<file path="src/rtl/pc_fetch_ctrl.sv">
// Nibbler fetch/branch controller: latches instruction bytes from ROM, issues non-branch ops, loads the PC on branches.
// Optional CALL/RET with a one-entry link register when NIBBLER_CALL_RET_EN is defined.
module pc_fetch_ctrl #(
  parameter int AW = 12,
  parameter int DW = 8
) (
  input  logic          clk,
  input  logic          Rst,
  input  logic [AW-1:0] addr,
  input  logic          phase,
  output logic [AW-1:0] rom_addr,
  input  logic [DW-1:0] rom_data,
  input  logic          carry,
  input  logic          zero,
  output logic [DW-1:0] ir,
  output logic          ir_valid,
  output logic [AW-1:0] newaddr,
  output logic          enable,
  output logic          busy
);

  localparam int AB = AW - 4;

  typedef enum logic [1:0] {S_FETCH, S_DECODE, S_ADDR, S_BRANCH} state_t;

  state_t          state_q, state_d;
  logic [DW-1:0]   ir_q, ir_d;
  logic [AB-1:0]   abyte_q, abyte_d;
  logic [AW-1:0]   newaddr_q, newaddr_d;
  logic            busy_q, busy_d;
`ifdef NIBBLER_CALL_RET_EN
  logic [AW-1:0]   lr_q, lr_d;
`endif

  logic [3:0]      opcode;
  logic            two_word;
  logic            is_ret;
  logic            taken;
  logic            enable_c;
  logic            ir_valid_c;
  logic [AW-1:0]   newaddr_c;

  assign rom_addr = addr;
  assign opcode   = ir_q[DW-1:DW-4];

  always_comb begin
    two_word = (opcode >= 4'h8) && (opcode <= 4'hC);
    is_ret   = 1'b0;
`ifdef NIBBLER_CALL_RET_EN
    if (opcode == 4'hD) two_word = 1'b1;
    is_ret = (opcode == 4'hE);
`endif
    case (opcode)
      4'h8:    taken = carry;
      4'h9:    taken = ~carry;
      4'hA:    taken = zero;
      4'hB:    taken = ~zero;
      default: taken = 1'b1;
    endcase
  end

  always_comb begin
    state_d    = state_q;
    ir_d       = ir_q;
    abyte_d    = abyte_q;
    busy_d     = busy_q;
    enable_c   = 1'b0;
    ir_valid_c = 1'b0;
    newaddr_c  = newaddr_q;
`ifdef NIBBLER_CALL_RET_EN
    lr_d       = lr_q;
`endif
    // Each state acts only in its own phase; a mismatched phase simply holds.
    case (state_q)
      S_FETCH: begin
        if (!phase) begin
          ir_d    = rom_data;
          state_d = S_DECODE;
        end
      end
      S_DECODE: begin
        if (phase) begin
          state_d = S_FETCH;
          if (two_word) begin
            state_d = S_ADDR;
            busy_d  = 1'b1;
          end else if (is_ret) begin
`ifdef NIBBLER_CALL_RET_EN
            enable_c  = 1'b1;
            newaddr_c = lr_q;
`endif
          end else begin
            ir_valid_c = 1'b1;
          end
        end
      end
      S_ADDR: begin
        if (!phase) begin
          abyte_d = rom_data[AB-1:0];
          state_d = S_BRANCH;
        end
      end
      S_BRANCH: begin
        if (phase) begin
          state_d = S_FETCH;
          busy_d  = 1'b0;
          if (taken) begin
            enable_c  = 1'b1;
            newaddr_c = {ir_q[3:0], abyte_q};
          end
`ifdef NIBBLER_CALL_RET_EN
          // The PC already points past the address byte here, i.e. the return address.
          if (opcode == 4'hD) lr_d = addr;
`endif
        end
      end
      default: state_d = S_FETCH;
    endcase
    newaddr_d = newaddr_c;
  end

  always_ff @(posedge clk or posedge Rst) begin
    if (Rst) begin
      state_q   <= S_FETCH;
      ir_q      <= '0;
      abyte_q   <= '0;
      newaddr_q <= '0;
      busy_q    <= 1'b0;
`ifdef NIBBLER_CALL_RET_EN
      lr_q      <= '0;
`endif
    end else begin
      state_q   <= state_d;
      ir_q      <= ir_d;
      abyte_q   <= abyte_d;
      newaddr_q <= newaddr_d;
      busy_q    <= busy_d;
`ifdef NIBBLER_CALL_RET_EN
      lr_q      <= lr_d;
`endif
    end
  end

  assign ir       = ir_q;
  assign ir_valid = ir_valid_c;
  assign enable   = enable_c;
  assign newaddr  = newaddr_c;
  assign busy     = busy_q;

endmodule

</file>
<file path="config.mk">
export PLATFORM = asap7
export DESIGN_NAME = pc_fetch_ctrl
export DESIGN_NICKNAME = d
export VERILOG_FILES = /design/src/rtl/pc_fetch_ctrl.sv
export SDC_FILE = /design/constraint.sdc
export NUM_CORES = 1
export LEC_CHECK = 0
export BUFFER_PORTS_ARGS = -buffer_cell BUFx2_ASAP7_75t_R
export CAP_MARGIN = 25
export CORE_ASPECT_RATIO = 1.1
export CORE_MARGIN = 1.5
export CORE_UTILIZATION = 55
export CORNER = BC
export DETAILED_ROUTE_END_ITERATION = 10
export GPL_TIMING_DRIVEN = 1
export PLACE_DENSITY = 0.92
export SYNTH_ARGS = -nofsm -noshare
export SYNTH_HDL_FRONTEND = slang
export SYNTH_SLANG_ARGS = --single-unit
</file>
<file path="constraint.sdc">
# times in ps, capacitances in fF
create_clock -name clk -period 260 [get_ports clk]
set_input_delay 39 -clock clk [delete_from_list [all_inputs] [get_ports clk]]
set_output_delay 39 -clock clk [all_outputs]
set_load 2 [all_outputs]
</file>
==> results of run 1 <==
==> repair_timing <==
action,4_1_cts,5_1_grt
pin swaps,0,1
gates resized for setup,1,6
endpoints found under the hold margin,0,0
gates cloned,0,0
endpoints found under the setup margin,13,13
setup buffers,1,1
==> critical path: stages, from the launching register on <==
cell                     delay [ps]
DFFASRHQNx1_ASAP7_75t_R          53
AND2x4_ASAP7_75t_R               20
AO21x1_ASAP7_75t_R               17
BUFx10_ASAP7_75t_R               23
OR4x1_ASAP7_75t_R                28
AND4x2_ASAP7_75t_R               15
BUFx2_ASAP7_75t_R                15
==> routing by layer <==
layer | up-vias | GRT usage [%]
M1 | 910 | -
M2 | 1322 | 15.36
M3 | 199 | 13.53
M4 | 47 | 1.972
M5 | 0 | 2.402
M6 | 0 | 0
M7 | - | 0
==> power breakdown <==
group	internal (mW)	total (mW)	switching (mW)	leakage, nW
Clock	0.0591	0.125	0.0661	0.554
Combinational	0.350	0.768	0.418	14.3
Sequential	0.316	0.414	0.0973	3.76
==> area by class of cell <==
cell class | count | area (um^2)
Multi-Input combinational cell | 144 | 15.70
Clock inverter | 1 | 0.08748
Fill cell | 299 | 20.72
Inverter | 21 | 1.021
Tie cell | 31 | 1.356
Sequential cell | 31 | 11.75
Clock buffer | 7 | 0.6707
Tap cell | 58 | 1.691
Timing Repair Buffer | 45 | 3.660
==> kinds of logic (layout without fill, tap and decap cells) <==
kind of cell / count (synthesis) / count (layout) / synth area share (%)
AND/OR/NAND/NOR: 85 / 85 / 26.55
flip-flops: 31 / 31 / 36.45
other: 1 / 31 / 0.1357
buffers and inverters: 60 / 74 / 14.70
XOR/XNOR: 1 / 1 / 0.4975
AO/OA/AOI/OAI: 58 / 58 / 21.66
==> worst min path at each step <==
| stage | slack, ps | to | start | cells past startpoint |
|---|---|---|---|---|
| 2_1_floorplan | 32 | state_q[0] | phase | 1 |
| 3_3_place_gp | 40 | busy | busy | 1 |
| 3_5_place_dp | 40 | busy | busy | 1 |
| 4_1_cts | 8 | state_q[0] | phase | 2 |
| 5_1_grt | 7 | state_q[0] | phase | 2 |
| 6_report | 9 | state_q[0] | phase | 2 |
==> stage by stage <==
step	utilization [%]	cell area [um^2]	std cells	power (mW)	setup slack, ps
floorplan	-	33.55	266	1.073	57.96
global placement	61.48	34.83	328	1.158	38.54
detailed placement	61.48	34.83	328	1.166	36.38
CTS	63.02	35.71	337	1.294	0.7022
global route	63.43	35.94	338	1.348	0.9022
finish	63.43	35.94	338	1.307	6.957
==> cells in the final DEF, fill, tap and decap left out, drive strengths merged <==
master	synthesis	final
DFFASRHQN	31	31
OR4	24	24
INV	21	22
XNOR2	1	1
AND3	1	1
AO21	2	2
NAND2	18	18
OR3	4	4
OA21	29	29
AND4	37	37
AOI22	24	24
AND2	1	1
TIEHI	1	31
BUF	39	52
AOI21	3	3
==> state kept, by name (all words and copies together) (netlist names) <==
register   count
abyte_q        8
busy           1
ir             8
newaddr_q     12
state_q        2
==> parameters.txt, run 1 <==
Parameter                              Value

Routing
  Amount of wire on M4 after detailed routing    80 um
  Uppermost signal routing layer after detailed routing    M5
  Wire length per cell    1.911 um
  Via density per instance    7.331
  Starting DRC count in detailed routing    52
  Total DRC errors in the routed layout    0
  Routed WL    646 um
  Post-route ant nets    0
  DRT Pass-1 Iters    3
  Number of vias after detailed routing    2478
  Sum of routed wire segments on M2    220 um
  Amount of wire on M3 after detailed routing    321 um

Synth
  Top-area cell type share of the netlist area    36.45%
  Share of async-settable or async-resettable flops after synthesis    100.0%
  Ranking of synthesized cells by instance count    31 x DFFASRHQNx1_ASAP7_75t_R, 29 x OA21x2_ASAP7_75t_R, 25 x AND4x1_ASAP7_75t_R, 24 x AOI22x1_ASAP7_75t_R, 24 x OR4x1_ASAP7_75t_R
  Avg Inst Size Synth    0.1366 um^2
  Sequential area share after synthesis    36.45%
  Count of different cell masters after synthesis    23
  Most frequently used flop master after synthesis    DFFASRHQNx1_ASAP7_75t_R
  Cells after synthesis    236
  Netlist Area Pre-Place    32.24 um^2
  Most common cell in the netlist    DFFASRHQNx1_ASAP7_75t_R
  Warnings from Yosys    1
  Largest area contributor in the netlist    DFFASRHQNx1_ASAP7_75t_R
  Most area-consuming cells after synthesis    DFFASRHQNx1_ASAP7_75t_R 36%, AOI22x1_ASAP7_75t_R 11%, OA21x2_ASAP7_75t_R 9.2%, AND4x1_ASAP7_75t_R 7.9%, OR4x1_ASAP7_75t_R 7.6%
  Number of synthesized register bits    31

Critical path
  Slack of the worst reg-to-reg path    82 ps
  Capturing point of the worst reg2reg path    ir[6]
  Arrival time worst endpoint    214 ps
  Worst setup path endpoint    newaddr[10]
  Crit path capture type    output pin
  Launch point of the worst path    ir[5]
  Maximum fanout along the worst path    24
  Critical Path Source Type    flip-flop
  Reg-to-reg startpoint    state_q[1]
  Count of cells along the worst register-to-register path    4
  Critical Setup Path Class    reg -> out
  Data required time at the worst endpoint    221 ps

Timing
  Worst hold slack after final layout    8.648 ps
  Least-Margin Pin Slew    103.3 ps
  Minimum clock period after layout    253.0 ps
  Final max-slew violation count    0
  Setup Skew    3.099 ps
  Relative max-transition margin    67.73%
  Number of failing setup endpoints in the final timing report    0
  Period utilisation layout    97.32%
  Final hold violation count    0
  Sum Neg Setup Slack    0 ps
  Maximum clock rate    3.952 GHz
  Unrepaired setup endpoints after global routing    no

Global route
  GRT Resource Usage Total    6.842%
  Global-route wire length before repair    1.044 mm
  Largest net degree at the start of global routing    37
  Total overflow reported by the global router    0
  Number of global-route vias before repair    2150

Cells and area
  Net total in the final layout    304
  N_diodes    0
  Fraction of layout instances using a drive strength above 1    36.07%
  Syn-to-layout area delta    11.49%

Die
  Height of the die    11.03 um
  # IOs    60
  Area of the core    56.66 um^2
  Number of placement rows    29
  DIE WIDTH    10.30 um
  Initial Utilization    56.90%
  DIE AREA    113.6 um^2

Clocking
  H-tree depth    2
  Num CTS Buffers    5
  Number of buffers between clock root and the deepest sink    2
  Clock tree sinks    31
  Clock latency at the later pin of the worst-skew pair    38 ps
  Root Buffer    BUFx2_ASAP7_75t_R
  TritonCTS clock tree    built
  Hold-fix buffers at CTS    0
  CTS clk-pin slew, worst paths    23 ps

Place
  Half-perimeter wire length after placement    435.3 um
  Routability cong.    0.5254
  Port Buf Inserts    35

Worst hold path
  Hold Crit Class    in -> reg

Power and ir drop
  Leakage    18.61 nW
  Power per Cell Area    36370 nW/um^2
  VDD IR-drop max    0.007084 V

Run status
  Result of the run    finished clean

Flow run
  Number of max-capacitance violations reported    0
No activity file was read; power rests on OpenSTA's default activity.
==> inputs of run 2 (changes only) <==
- CTS_BUF_LIST: unset -> BUFx8_ASAP7_75t_R BUFx16f_ASAP7_75t_R
==> run 2 against run 1 <==
First-iteration DRC count grew 1.9%. Highest routed layer unchanged. Worst hold slack gained 4.3 ps. Via count grew 0.52%. Total power grew 2.3%. Clock skew shrank 1.2 ps. Sequential cell count is the same. Core utilization grew 0.18 points. Largest cell class unchanged. Non-clock buffer count shrank 1. Maximum frequency shrank 1.7%. Final cell count shrank 0.30%. Count of clock-buffer cells in the layout shrank 2.
==> parameters.txt, run 2 (synthesis results as in run 1) <==
Parameter                              Value

Timing
  Relative max-transition margin    67.19%
  Period utilisation layout    99.06%
  Unrepaired setup endpoints after global routing    no
  Final max-slew violation count    0
  Setup Skew    1.866 ps
  Final hold violation count    0
  Minimum clock period after layout    257.5 ps
  Maximum clock rate    3.883 GHz
  Number of failing setup endpoints in the final timing report    0
  Sum Neg Setup Slack    0 ps
  Least-Margin Pin Slew    105.0 ps

Die
  Area of the core    56.66 um^2
  DIE WIDTH    10.30 um
  Height of the die    11.03 um
  # IOs    60
  Initial Utilization    56.90%
  Number of placement rows    29
  DIE AREA    113.6 um^2

Cells and area
  Number of fillers in the final layout    296
  Reg with most FFs    newaddr_q
  Cell area after layout    36.04 um^2
  Commonest cells after routing, fill and taps aside    35 x BUFx2_ASAP7_75t_R, 31 x DFFASRHQNx1_ASAP7_75t_R, 31 x TIEHIx1_ASAP7_75t_R, 29 x OA21x2_ASAP7_75t_R, 25 x AND4x1_ASAP7_75t_R
  Flip-flop count of the largest register after layout    12
  Share of the core filled with cells in the final layout    63.61%
  Fraction of layout instances using a drive strength above 1    35.48%
  Syn-to-layout area delta    11.81%
  Net total in the final layout    303
  Most common library cell in the layout ignoring fill and taps    BUFx2_ASAP7_75t_R
  Non-Filler Instances    337
  N_diodes    0

Clocking
  Clock tree sinks    31
  H-tree depth    2
  Root Buffer    BUFx8_ASAP7_75t_R
  CTS clk-pin slew, worst paths    11 ps
  Num CTS Buffers    5
  Number of buffers between clock root and the deepest sink    2
  Clock latency at the later pin of the worst-skew pair    36 ps
  TritonCTS clock tree    built
  Hold-fix buffers at CTS    0

Global route
  Global-route wire length before repair    1.052 mm
  Number of global-route vias before repair    2169
  Largest net degree at the start of global routing    37
  Total overflow reported by the global router    0
  GRT Resource Usage Total    6.916%

Power and ir drop
  Power per Cell Area    37100 nW/um^2
  Leakage    18.72 nW
  Power Total    1.337 mW
  VDD IR-drop max    0.006970 V

Critical path
  Critical path cell sequence    AND2x4, AO21x1, BUFx5, OR4x1, AND4x2, BUFx2
  Critical Setup Path Class    reg -> out
  Maximum fanout along the worst path    24
  Arrival time worst endpoint    219 ps
  CP Buf/Inv Count    2
  Critical Path Source Type    flip-flop
  Largest stage delay on the critical path    50 ps
  Reg-to-reg startpoint    state_q[1]
  Launch point of the worst path    ir[5]
  Crit-path slowest cell    DFFASRHQNx1_ASAP7_75t_R
  Data required time at the worst endpoint    221 ps
  Cell family contributing the most delay on the critical path    simple AND/OR/NAND/NOR gates
  Crit path capture type    output pin

Place
  Routability cong.    0.5254
  Half-perimeter wire length after placement    435.3 um
  Cell area reported after detailed placement    34.83 um^2
  Port Buf Inserts    35
  DP Cell Count    328

Routing
  Amount of wire on M3 after detailed routing    335 um
  Number of vias after detailed routing    2491
  Via density per instance    7.392
  DRT Pass-1 Iters    4
  Post-route ant nets    0
  Starting DRC count in detailed routing    53
  Routed WL    656 um
  Sum of routed wire segments on M2    221 um
  Wire length per cell    1.947 um
  Amount of wire on M4 after detailed routing    76 um
  Total DRC errors in the routed layout    0

Worst hold path
  Startpoint of the worst hold path    phase
  Hold Crit Class    in -> reg

Run status
  Result of the run    finished clean

Flow run
  Number of max-capacitance violations reported    0
==> run 2: cell count changes in the layout (fill, tap and decap cells not counted), sizes merged <==
cell  before  now
INV       22   24
BUF       52   49
==> run 2: worst reg2reg max path, delay by kind of cell, from the launching register on <==
| kind | cells | stage delay, ps |
|---|---|---|
| AO/OA/AOI/OAI | 1 | 18 |
| buffers and inverters | 1 | 13 |
| AND/OR/NAND/NOR | 2 | 82 |
| flip-flops | 1 | 53 |
==> run 2: worst paths after layout <==
check	endpoint	cells after the start	slack, ps
hold / removal	state_q[0]	2	13
max in group asynchronous	newaddr_q[10]	3	217
setup reg to reg	ir[4]	4	81
hold reg to reg	busy	1	40
min in group asynchronous	ir[3]	3	28
setup / recovery	newaddr[11]	6	2
==> run 2: final cells by class <==
type / instances / area (um^2) / share of cell area, %
multi-input combinational: 144 / 15.70 / 43.57
sequential: 31 / 11.75 / 32.61
timing repair buffer: 44 / 3.455 / 9.587
tap: 58 / 1.691 / 4.693
tie: 31 / 1.356 / 3.762
inverter: 21 / 1.021 / 2.832
clock buffer: 5 / 0.8748 / 2.427
clock inverter: 3 / 0.1895 / 0.5259
==> run 2: per-layer routing <==
metal  vias up  part of all wire (%)  GRT usage, %
M2        1316                    34         15.49
M5           0                   3.5         2.183
M3         218                    51         13.86
M7           -                     0             0
M4          49                    12         2.042
M1         908                     -             -
M6           0                     0             0
==> run 2: stage by stage <==
step	worst slack, ps	hold WS [ps]
2_1_floorplan	57.96	32.39
3_3_place_gp	38.54	39.70
3_5_place_dp	36.38	40.18
4_1_cts	3.368	12.81
5_1_grt	0.04814	12.53
6_report	2.450	12.96
==> run 2: timing repair <==
item | CTS | global route
endpoints found under the hold margin | 0 | 0
pin swaps | 0 | 0
gates resized for setup | 0 | 3
endpoints found under the setup margin | 12 | 13
setup buffers | 1 | 0
==> run 2: report_power, final <==
part / switching (mW) / internal [mW] / leakage, nW
logic: 0.418 / 0.341 / 14.1
registers: 0.0982 / 0.319 / 3.76
clock network: 0.0701 / 0.0913 / 0.875
total: 0.586 / 0.751 / 18.7
==> inputs of run 3 (changes only) <==
--- a/config.mk
+++ b/config.mk
@@ -9,10 +9,9 @@
 export CAP_MARGIN = 25
 export CORE_ASPECT_RATIO = 1.1
-export CORE_MARGIN = 1.5
 export CORE_UTILIZATION = 55
 export CORNER = BC
 export CTS_BUF_LIST = BUFx8_ASAP7_75t_R BUFx16f_ASAP7_75t_R
 export DETAILED_ROUTE_END_ITERATION = 10
-export GPL_TIMING_DRIVEN = 1
+export GPL_TIMING_DRIVEN = 0
 export PLACE_DENSITY = 0.92
 export SYNTH_ARGS = -nofsm -noshare
==> constraint.sdc (replaced) <==
# times in ps, capacitances in fF
create_clock -name clk -period 260 [get_ports clk]
set_input_delay 39 -clock clk [delete_from_list [all_inputs] [get_ports clk]]
set_output_delay 39 -clock clk [all_outputs]
set_load 10 [all_outputs]
==> run 3 against run 2 <==
Clock power about the same. Maximum frequency fell by 2.1%. Via count grew 16%. The flow now finishes with violations (negative setup slack). Critical path depth grew 1.
==> parameters.txt, run 3 (synthesis results as in run 1) <==
Parameter                              Value

Clocking
  Hold-fix buffers at CTS    0
  Num CTS Buffers    5
  Number of buffers between clock root and the deepest sink    2
  TritonCTS clock tree    built
  Clock tree sinks    31
  Clock latency at the later pin of the worst-skew pair    36 ps
  CTS clk-pin slew, worst paths    12 ps
  H-tree depth    2
  Root Buffer    BUFx8_ASAP7_75t_R

Power and ir drop
  Pint    0.9211 mW
  Fraction of power spent switching nets    49.22%
  VDD IR-drop max    0.007785 V
  Power per Cell Area    43400 nW/um^2
  Sw power    0.8926 mW
  Clock network fraction of total power    9.0%
  Sequential share of power    23.1%
  Power Total    1.814 mW
  Leakage    24.33 nW
  Part of the total power dissipated in combinational logic    67.9%

Critical path
  Cell with the most instances on the worst path    BUFx6f_ASAP7_75t_R
  Count of cells along the worst register-to-register path    7
  Crit path capture type    output pin
  Data required time at the worst endpoint    221 ps
  Critical Path Source Type    flip-flop
  Maximum fanout along the worst path    7
  Critical path cell sequence    AND2x4, AO21x1, BUFx6f, BUFx3, OR4x1, AND4x2, BUFx6f
  Cell family contributing the most delay on the critical path    simple AND/OR/NAND/NOR gates
  Stages on the worst setup path    7
  Crit-path slowest cell    DFFASRHQNx1_ASAP7_75t_R
  Critical Setup Path Class    reg -> out
  Arrival time worst endpoint    224 ps
  CP Buf/Inv Count    3
  Largest stage delay on the critical path    52 ps
  Slack of the worst reg-to-reg path    65 ps

Timing
  Least-Margin Pin Slew    194.7 ps
  Number of failing setup endpoints in the final timing report    8
  Final hold violation count    0
  Maximum clock rate    3.801 GHz
  Minimum clock period after layout    263.1 ps
  Fin worst setup slack    -3.092 ps
  Unrepaired setup endpoints after global routing    yes
  Relative max-transition margin    39.14%
  Final max-slew violation count    0
  Period utilisation layout    101.2%
  Setup Skew    1.880 ps

Routing
  Post-route ant nets    0
  Routed WL    831 um
  Number of vias after detailed routing    2892
  DRT Pass-1 Iters    4
  Total DRC errors in the routed layout    0
  Starting DRC count in detailed routing    59
  Wire length per cell    2.147 um
  Via density per instance    7.473

Cells and area
  Syn-to-layout area delta    29.63%
  Net total in the final layout    353
  Most common library cell in the layout ignoring fill and taps    BUFx2_ASAP7_75t_R
  Reg with most FFs    newaddr_q
  N_diodes    0
  Fraction of layout instances using a drive strength above 1    45.29%
  Flip-flop count of the largest register after layout    12
  Commonest cells after routing, fill and taps aside    56 x BUFx2_ASAP7_75t_R, 31 x DFFASRHQNx1_ASAP7_75t_R, 31 x TIEHIx1_ASAP7_75t_R, 29 x OA21x2_ASAP7_75t_R, 25 x AND4x1_ASAP7_75t_R
  Share of the core filled with cells in the final layout    73.75%

Place
  Port Buf Inserts    47
  Half-perimeter wire length after placement    565.2 um
  Post-placement setup slack    23.32 ps
  Routability cong.    0.5246

Global route
  Largest net degree at the start of global routing    32
  GRT Resource Usage Total    10.67%
  Global-route wire length before repair    1.261 mm
  Total overflow reported by the global router    0
  Number of global-route vias before repair    2628

Die
  DIE AREA    93.26 um^2
  Number of placement rows    29
  # IOs    60
  DIE WIDTH    9.299 um
  Area of the core    56.66 um^2
  Initial Utilization    56.90%
  Height of the die    10.03 um

Run status
  Result of the run    finished, violations left
  Failing checks    negative setup slack

Flow run
  Number of max-capacitance violations reported    0

Worst hold path
  Cells on Worst Hold Path    2
  Hold Crit Class    in -> reg
==> run 3: cell count changes in the layout (fill, tap and decap cells not counted), sizes merged <==
cell,delta
BUF,+50
==> run 3: area by class of cell <==
class	instances	area [um^2]
buffer	39	4.068
clock buffer	5	0.8748
clock inverter	3	0.1895
fill	273	14.87
inverter	21	1.021
multi-input combinational	144	15.70
sequential	31	11.75
tap	58	1.691
tie	31	1.356
timing repair buffer	55	5.132
==> run 3: path summary, 6_finish.rpt <==
kind | startpoint | to
setup / recovery | ir[5] | newaddr[7]
min in group asynchronous | Rst | ir[5]
hold / removal | phase | state_q[0]
hold reg to reg | busy | busy
setup reg to reg | ir[5] | newaddr_q[10]
max in group asynchronous | Rst | newaddr_q[4]
==> run 3: per-layer routing <==
metal	vias to the layer above	share of wire, %	track usage, %	wire length (um)
M3	320	49	22.20	410
M4	58	14	3.182	117
M7	-	0	0	0
M6	0	0	0	0
M2	1506	32	22.42	263
M1	1008	-	-	-
M5	0	4.8	4.232	40
==> run 3: power by group through the flow <==
stage | clock network [mW] | logic [mW] | registers (mW)
5_1_grt | 0.170 | 1.26 | 0.422
3_3_place_gp | 0 | 1.07 | 0.419
3_5_place_dp | 0 | 1.07 | 0.420
2_1_floorplan | 0 | 0.915 | 0.404
6_report | 0.164 | 1.23 | 0.418
4_1_cts | 0.164 | 1.16 | 0.415
==> run 3: timing repair <==
action                                  CTS  global route
resized for setup                        30            17
pin swaps                                 1            19
cloned                                    0             2
setup buffers                             4             2
endpoints found under the setup margin   13            13
==> run 3: per-stage QoR <==
stage                     hold WS (ps)  instances  area, um^2  TNS, ps
after floorplan                  32.39        266       33.55        0
after global placement           39.87        371       38.67        0
after detailed placement         40.43        371       38.67        0
after CTS                        12.47        383       40.78        0
after global routing             12.21        387       41.79   -48.60
final                            12.65        387       41.79   -11.67
